<file path="config.mk">
export PLATFORM = asap7
export DESIGN_NAME = id_ex_operand_reg
export DESIGN_NICKNAME = d
export VERILOG_FILES = /design/src/rtl/id_ex_operand_reg.sv
export SDC_FILE = /design/constraint.sdc
export NUM_CORES = 1
export LEC_CHECK = 0
export ABC_AREA = 1
export BUFFER_PORTS_ARGS = -buffer_cell BUFx2_ASAP7_75t_R
export CAP_MARGIN = 20
export CORE_MARGIN = 2
export CORE_UTILIZATION = 45
export CORNER = BC
export CTS_CLUSTER_SIZE = 25
export DETAILED_ROUTE_END_ITERATION = 6
export PLACE_DENSITY_LB_ADDON = 0.1
export SLEW_MARGIN = 30
export SYNTH_ARGS = -nofsm -noshare
export SYNTH_HDL_FRONTEND = slang
export SYNTH_SLANG_ARGS = --single-unit
</file>
<file path="constraint.sdc">
# times in ps, capacitances in fF
create_clock -name clk -period 605 [get_ports clk]
set_input_delay 90.75 -clock clk [delete_from_list [all_inputs] [get_ports clk]]
set_output_delay 90.75 -clock clk [all_outputs]
set_load 1 [all_outputs]
</file>
<file path="src/rtl/id_ex_operand_reg.sv">
// rtl/id_ex_operand_reg.sv - ID/EX pipeline register with MEM/WB operand forwarding
module id_ex_operand_reg #(
  parameter int WIDTH   = 32,
  parameter int RADDR_W = 5
) (
  input  logic               clk,
  input  logic               reset,
  input  logic               stall,
  input  logic               flush,
  input  logic [WIDTH-1:0]   id_pc,
  input  logic [RADDR_W-1:0] id_rs_addr,
  input  logic [RADDR_W-1:0] id_rt_addr,
  input  logic [WIDTH-1:0]   id_rs_data,
  input  logic [WIDTH-1:0]   id_rt_data,
  input  logic [WIDTH-1:0]   id_imm,
  input  logic [4:0]         id_shamt,
  input  logic [2:0]         id_alu_op,
  input  logic               id_a_sel,
  input  logic               id_b_sel,
  input  logic [RADDR_W-1:0] id_wr_addr,
  input  logic               id_reg_write,
  input  logic               mem_reg_write,
  input  logic [RADDR_W-1:0] mem_wr_addr,
  input  logic [WIDTH-1:0]   mem_fwd_data,
  input  logic               wb_reg_write,
  input  logic [RADDR_W-1:0] wb_wr_addr,
  input  logic [WIDTH-1:0]   wb_wr_data,
  output logic [WIDTH-1:0]   ex_a,
  output logic [WIDTH-1:0]   ex_b,
  output logic [2:0]         ex_alu_op,
  output logic [WIDTH-1:0]   ex_rt_fwd,
  output logic [WIDTH-1:0]   ex_pc,
  output logic [RADDR_W-1:0] ex_wr_addr,
  output logic               ex_reg_write,
  output logic               ex_valid
);

  // All-zero contents double as the bubble: alu_op 0, no write, not valid.
  typedef struct packed {
    logic [WIDTH-1:0]   pc;
    logic [RADDR_W-1:0] rs_addr;
    logic [RADDR_W-1:0] rt_addr;
    logic [WIDTH-1:0]   rs_data;
    logic [WIDTH-1:0]   rt_data;
    logic [WIDTH-1:0]   imm;
    logic [4:0]         shamt;
    logic [2:0]         alu_op;
    logic               a_sel;
    logic               b_sel;
    logic [RADDR_W-1:0] wr_addr;
    logic               reg_write;
    logic               valid;
  } stage_t;

  stage_t stage_q, stage_d;

  logic wb_hits_rs, wb_hits_rt;
  logic [WIDTH-1:0] fwd_rs, fwd_rt;

  // A WB write to a held source register would otherwise be lost once the
  // producer retires, so a stalled stage absorbs it into its latched data.
  assign wb_hits_rs = wb_reg_write && (wb_wr_addr != '0) && (wb_wr_addr == stage_q.rs_addr);
  assign wb_hits_rt = wb_reg_write && (wb_wr_addr != '0) && (wb_wr_addr == stage_q.rt_addr);

  // Next-state selection: flush beats stall beats load.
  always_comb begin
    stage_d = stage_q;
    if (flush) begin
      stage_d = '0;
    end else if (stall) begin
      if (wb_hits_rs) stage_d.rs_data = wb_wr_data;
      if (wb_hits_rt) stage_d.rt_data = wb_wr_data;
    end else begin
      stage_d.pc        = id_pc;
      stage_d.rs_addr   = id_rs_addr;
      stage_d.rt_addr   = id_rt_addr;
      stage_d.rs_data   = id_rs_data;
      stage_d.rt_data   = id_rt_data;
      stage_d.imm       = id_imm;
      stage_d.shamt     = id_shamt;
      stage_d.alu_op    = id_alu_op;
      stage_d.a_sel     = id_a_sel;
      stage_d.b_sel     = id_b_sel;
      stage_d.wr_addr   = id_wr_addr;
      stage_d.reg_write = id_reg_write;
      stage_d.valid     = 1'b1;
    end
  end

  // Pipeline register with synchronous reset.
  always_ff @(posedge clk) begin
    if (reset) stage_q <= '0;
    else       stage_q <= stage_d;
  end

  // Forwarding muxes: $0 never forwarded, MEM is younger so it wins over WB.
  always_comb begin
    fwd_rs = stage_q.rs_data;
    fwd_rt = stage_q.rt_data;
    if (stage_q.rs_addr != '0) begin
      if (mem_reg_write && (mem_wr_addr == stage_q.rs_addr))     fwd_rs = mem_fwd_data;
      else if (wb_reg_write && (wb_wr_addr == stage_q.rs_addr))  fwd_rs = wb_wr_data;
    end
    if (stage_q.rt_addr != '0) begin
      if (mem_reg_write && (mem_wr_addr == stage_q.rt_addr))     fwd_rt = mem_fwd_data;
      else if (wb_reg_write && (wb_wr_addr == stage_q.rt_addr))  fwd_rt = wb_wr_data;
    end
  end

  assign ex_a         = stage_q.a_sel ? {{(WIDTH-5){1'b0}}, stage_q.shamt} : fwd_rs;
  assign ex_b         = stage_q.b_sel ? stage_q.imm : fwd_rt;
  assign ex_rt_fwd    = fwd_rt;
  assign ex_alu_op    = stage_q.alu_op;
  assign ex_pc        = stage_q.pc;
  assign ex_wr_addr   = stage_q.wr_addr;
  assign ex_reg_write = stage_q.reg_write;
  assign ex_valid     = stage_q.valid;

endmodule

</file>
==> results of run 1 <==
-- flip-flops by register name, summed over array words and instances (netlist names) --
| name | count |
|---|---|
| ex_wr_addr | 5 |
| stage_q | 113 |
| ex_alu_op | 3 |
| ex_reg_write | 1 |
| ex_pc | 32 |
| ex_valid | 1 |
-- report_power, final --
part / switching, mW / internal (mW)
Clock: 0.160 / 0.261
Sequential: 0.0117 / 0.406
Combinational: 0.136 / 0.138
-- kinds of logic (layout without fill, tap and decap cells) --
logic type      Yosys count  in the layout
simple gates            420            420
xor+xnor                 15             15
compound gates          489            489
buf+inv                 293            571
flops                   155            155
-- cell usage in the layout (no fill, tap or decap), types with 2 or more instances in the layout --
| cell | Yosys | layout |
|---|---|---|
| BUFx2 | 121 | 372 |
| OA21x2 | 179 | 179 |
| NAND2x1 | 160 | 160 |
| DFFHQNx1 | 155 | 154 |
| INVx1 | 150 | 148 |
| AOI21x1 | 129 | 129 |
| NOR2x1 | 119 | 118 |
| AND2x2 | 99 | 99 |
| OAI21x1 | 79 | 79 |
| AO21x1 | 76 | 76 |
| BUFx10 | 0 | 17 |
| OA211x2 | 15 | 15 |
| NOR2x2 | 12 | 13 |
| BUFx3 | 9 | 12 |
| XOR2x2 | 10 | 10 |
| NAND3x1 | 10 | 10 |
| AO21x2 | 10 | 10 |
| INVx3 | 0 | 6 |
| XOR2x1 | 5 | 5 |
| AND2x4 | 5 | 5 |
| OR2x2 | 5 | 5 |
| NOR3x1 | 4 | 4 |
| AND3x1 | 3 | 3 |
| BUFx24 | 0 | 3 |
| INVx2 | 1 | 2 |
| BUFx4f | 7 | 2 |
| BUFx12 | 0 | 2 |
| BUFx16f | 0 | 2 |
-- worst paths after layout --
kind	from	endpoint	slack, ps	cells after the start
max	stage_q[120]	ex_a[25]	133	9
min	ex_pc[23]	ex_pc[23]	46	2
min reg2reg	ex_pc[23]	ex_pc[23]	46	2
max reg2reg	stage_q[122]	stage_q[99]	265	7
-- layout make-up --
cell class              instances  area (µm²)
flip-flops and latches        155       45.21
clock inverters                 6      0.4666
fillers                      2012       156.4
inverters                     152       6.751
well taps                     136       3.966
repair buffers                387       29.28
clock buffers                  26       5.526
multi-input cells             924       93.47
-- metrics by stage --
step / cells / setup slack (ps) / power [mW] / utilization / area (µm²)
floorplan: 1372 / 270.1 / 0.6203 / - / 156.3
global placement: 1750 / 157.4 / 0.7004 / 0.5206 / 177.6
detailed placement: 1750 / 155.2 / 0.7012 / 0.5206 / 177.6
CTS: 1782 / 135.5 / 1.118 / 0.5382 / 183.6
global route: 1786 / 118.7 / 1.146 / 0.5415 / 184.7
finish: 1786 / 133.2 / 1.113 / 0.5415 / 184.7
-- worst register-to-register path, stage delays in order, from the launching register on --
cell	delay, ps
DFFHQNx1	53
XOR2x2	30
NAND3x1	17
NOR2x1	12
NAND2x1	72
NOR2x2	99
AOI21x1	41
AOI21x1	9
-- routing by layer --
metal | wire [µm] | share of wire | vias up | track usage
M3 | 1921 | 0.41 | 750 | 0.1879
M6 | 0 | 0 | 2 | 0
M2 | 1752 | 0.38 | 6352 | 0.2274
M7 | 0 | 0 | - | 0
M5 | 431 | 0.092 | 6 | 0.06115
M1 | - | - | 4883 | -
M4 | 565 | 0.12 | 271 | 0.05786
==> metrics.cfg, run 1 <==
[outcome]
status = finished clean

[sta]
whs_ps = 45.99
worstMarginPinSlew_ps = 200.0
tns_ps = 0
fin_crit_sh = 0.7799
setup_violations = 0
finalClockSkew_ps = 4.067
max_freq_mhz = 2119
finalHoldViolCount = 0
maxSlewHeadroom = 0.3751
drv_slew = 0
rsz0062_at_grt = no
period_minus_slack_ps = 471.8

[synthesis]
synth_area_leader_cell = DFFHQNx1
ys_ff_latch = 155
synth_compound_area_frac = 0.3332
syn_area_um2 = 156.3
synth.top_cells.by_area = DFFHQNx1, OA21x2, AOI21x1
yosysMostFrequentCell = OA21x2
synth_comb_area_leader = compound AO/OA/AOI/OAI gates
synthAdderAreaFrac = 0
synth_flop_cell = DFFHQNx1
synth_simple_gate_area_frac = 0.2485
syn_inst = 1372
async_flop_share = 0
yosys.cell_types.count = 29
avgSynthCellArea_um2 = 0.1139
syn-num-nets = 1606
synth_warnings = 1
synth_seq_area_share = 0.2891
yosys-top-cells-count = OA21x2, NAND2x1, DFFHQNx1
synth_top_area_share = 0.2891
synthXorXnorAreaFrac = 0.01586

[clock_network]
clk_path_buf_depth = 2
clk_pin_slew_ps = 13
cts_hold_buf = 0
clockRootBuffer = BUFx4
cts.sinks = 155
cts_resized = 0
clk_latency_ps = 64
cts_buffers = 17
cts_setup_buffers = 0
tritoncts = built
cts_htree_levels = 4

[finish]
drive_above_1_share = 0.4612
syn_to_final_growth_pct = 18.13
finalNetCount = 1871
diodes = 0

[floorplan]
die_area_um2 = 512.5
die_x_um = 22.64
core_area_um2 = 341.1
rows = 68
ioPinCount = 372
start_util = 0.4584
fp.dieH_um = 22.64

[critical_path]
slowest_stage = OAI21x1
worstPathArrival_ps = 381
endpoint_kind = output pin
path_class = flop to output pin
worstPathCellList = XOR2x1, AND3x1, NAND2x2, INVx4, OAI21x1, BUFx3, AO21x2, NOR2x2, BUFx2
path_buf_inv = 3
worst_path_dominant_cell_family = compound AO/OA/AOI/OAI gates
crit_required_ps = 514
critPathLaunchType = flop
path_max_fanout = 28
critPathMaxStageDelay_ps = 64

[global_route]
grt_usage = 0.1077
grt_pass1_wl_mm = 6.804
grt_max_degree = 141
grt_overflow = 0
grt_pass1_vias = 11380

[detailed_routing]
wl_mm = 4.670
drt_iter0_drc = 207
drc_errors = 0
wire_per_inst_um = 2.615
first_pass_iters = 3
ant_nets = 0
vias = 12260
viasPerCell = 6.867

[job]
max-cap-violations = 0

[placement]
place_congestion = 0.5955
dp_hpwl_mm = 3.607
io_buffers = 371

[power]
power.density_nw_per_um2 = 6029
leakagePower_nw = 119.7
ir_drop_uv = 2536

[min_path]
hold_path_class = flop to flop

No activity file was read; power rests on OpenSTA's default activity.
==> run 2: changes to the inputs <==
Settings changed: ABC_AREA 1 to 0.
Clock period 605 ps to 405 ps, I/O delays scaled along.
==> metrics.cfg, run 2 <==
[outcome]
status = finished clean

[detailed_routing]
wl_m2_mm = 1.814  ; +3.5%
drc_errors = 0  ; unchanged
m3_length_mm = 2.120  ; +10%
first_pass_iters = 4  ; +1
viasPerCell = 8.133  ; +18%
vias = 12880  ; +5.0%
wire_per_inst_um = 3.239  ; +24%
wl_mm = 5.128  ; +9.8%
drt_iter0_drc = 409  ; +98%
ant_nets = 0  ; unchanged
routed-wl-m4_um = 785  ; +39%

[global_route]
grt_pass1_wl_mm = 7.257  ; +6.7%
grt_pass1_vias = 11270  ; -0.98%
grt_overflow = 0  ; unchanged
grt_max_degree = 103  ; -27%
grt_usage = 0.1222  ; +0.01443

[clock_network]
clockRootBuffer = BUFx4
cts_hold_buf = 0  ; unchanged
cts_setup_buffers = 0  ; unchanged
clk_pin_slew_ps = 14  ; +2 ps
clk_path_buf_depth = 2  ; unchanged
cts_resized = 0  ; unchanged
cts_buffers = 17  ; unchanged
cts_htree_levels = 4  ; unchanged
tritoncts = built
cts.sinks = 155  ; unchanged
clk_latency_ps = 64  ; about the same

[finish]
fillers = 1801  ; -10%
finalNetCount = 1672  ; -11%
largest_reg_flops = 113  ; unchanged
final-instance-count-excl-fill = 1583  ; -11%
final_common_cell = BUFx2
stdcell_area_um2 = 174.1  ; -5.7%
diodes = 0  ; unchanged
largest_register = stage_q
drive_above_1_share = 0.5196  ; +0.05843
final_cell_mix = BUFx2, DFFHQNx1, OA211x2, INVx1, NAND2x1
syn_to_final_growth_pct = 18.02  ; about the same

[critical_path]
path_class = flop to output pin
path_max_fanout = 40  ; +43%
worstPathCellList = XOR2x1, AND4x2, NAND2x2, AO21x1, BUFx3, AO221x1, BUFx2
endpoint_kind = output pin
r2r-end = stage_q[108]
crit_required_ps = 344  ; -170 ps
rr_startpoint = stage_q[122]
critPathLaunchType = flop
worstPathArrival_ps = 330  ; -51 ps
slowest_stage = DFFHQNx1
critPathMaxStageDelay_ps = 63  ; -2 ps
r2r_slack_ps = 90  ; -175 ps
path_buf_inv = 2  ; -1
r2r_cells = 6  ; -1
worst_path_dominant_cell_family = flip-flops

[synthesis]
syn_inst = 1185  ; -14%
ys_ff_latch = 155  ; unchanged
avgSynthCellArea_um2 = 0.1245  ; +9.2%
synth_area_leader_cell = DFFHQNx1
synth.top_cells.by_area = DFFHQNx1, OA211x2, BUFx2
synth_flop_cell = DFFHQNx1
async_flop_share = 0  ; unchanged
yosys-top-cells-count = DFFHQNx1, OA211x2, BUFx2
synth_top_area_share = 0.3064  ; +0.01732
synth_seq_area_share = 0.3064  ; +0.01732
synth_warnings = 1  ; unchanged
yosys.cell_types.count = 38  ; +31%
syn-num-nets = 1419  ; -12%
syn_area_um2 = 147.5  ; -5.7%
yosysMostFrequentCell = DFFHQNx1

[sta]
rsz0062_at_grt = no
fin_crit_sh = 0.9649
maxSlewHeadroom = 0.4049  ; +0.02979
max_freq_mhz = 2559
worstMarginPinSlew_ps = 190.4  ; -9.533 ps
period_minus_slack_ps = 390.8
whs_ps = 10.68  ; -35.31 ps
drv_slew = 0  ; unchanged
setup_violations = 0  ; unchanged
finalClockSkew_ps = 3.447  ; -0.6209 ps
tns_ps = 0  ; unchanged
finalHoldViolCount = 0  ; unchanged

[floorplan]
rows = 66  ; -2.9%
ioPinCount = 372  ; unchanged
die_x_um = 22.10  ; -2.4%
fp.dieH_um = 22.10  ; -2.4%
core_area_um2 = 321.4  ; -5.8%
start_util = 0.4589  ; +0.0005358
die_area_um2 = 488.6  ; -4.7%

[min_path]
whs_endpoint = stage_q[50]
min_delay_path_depth = 2  ; unchanged
hold_path_class = input pin to flop
worstHoldStart = id_rt_data[1]

[placement]
place_congestion = 0.5904  ; -0.86%
dp_hpwl_mm = 3.676  ; +1.9%
dpl_cell_area_um2 = 167.7  ; -5.5%
dpl.cell_count = 1551  ; -11%
io_buffers = 371  ; unchanged

[power]
leakagePower_nw = 115.4  ; -3.6%
ir_drop_uv = 3927  ; +55%
power.density_nw_per_um2 = 8938  ; +48%
total_power_mw = 1.556  ; +40%

[job]
max-cap-violations = 0  ; unchanged

[run 2: cell types whose count changed in the layout (fill, tap and decap cells not counted), sizes merged, moves of 32 or more]
cell,before,now
OA21,179,31
AOI21,129,2
OA211,15,141
NOR2,131,35
OAI21,79,3
NAND2,161,87
AND3,3,73
AO221,0,69
OR3,0,64
AND2,104,60
INV,158,117
OR2,5,42
AO22,0,32
[run 2: kinds of logic (layout without fill, tap and decap cells)]
kind of cell / after synthesis / count (layout) / share of synthesized area
compound gates: 374 / 374 / 0.3266
simple gates: 371 / 371 / 0.2256
buf+inv: 268 / 534 / 0.1215
flops: 155 / 155 / 0.3064
xor+xnor: 17 / 17 / 0.01987
[run 2: worst max-delay path by stage]
stage / slack [ps] / cells after the start / end / start
after global placement: 69 / 8 / ex_a[18] / wb_wr_addr[3]
after detailed placement: 67 / 8 / ex_a[18] / wb_wr_addr[3]
after CTS: 15 / 7 / ex_b[19] / stage_q[117]
after floorplan: 143 / 7 / ex_b[25] / wb_wr_addr[1]
after global routing: 4 / 7 / ex_b[20] / stage_q[117]
final: 14 / 7 / ex_b[19] / stage_q[117]
[run 2: routing by layer]
metal  global-route usage  vias up  share of wire
M1                      -     4682              -
M2                 0.2575     6818           0.35
M3                 0.2140     1136           0.41
M4                0.07667      235           0.15
M5                0.05706        4          0.079
M6                      0        0              0
M7                      0        -              0
[run 2: layout make-up]
cell class / instances / area, µm² / share of cell area
clock inverters: 11 / 1.750 / 0.01005
inverters: 109 / 4.782 / 0.02747
clock buffers: 21 / 4.593 / 0.02638
flip-flops and latches: 155 / 45.21 / 0.2597
repair buffers: 393 / 29.45 / 0.1692
multi-input cells: 762 / 84.43 / 0.4850
well taps: 132 / 3.849 / 0.02211
[run 2: power by group]
part           internal [mW]  switching (mW)
combinational          0.160           0.163
clock                  0.343           0.268
sequential             0.605          0.0170
[run 2: per-stage QoR]
step / utilization / setup WS (ps)
floorplan: - / 143.0
global placement: 0.5219 / 68.74
detailed placement: 0.5219 / 66.56
CTS: 0.5416 / 15.20
global route: 0.5416 / 4.005
finish: 0.5416 / 14.20
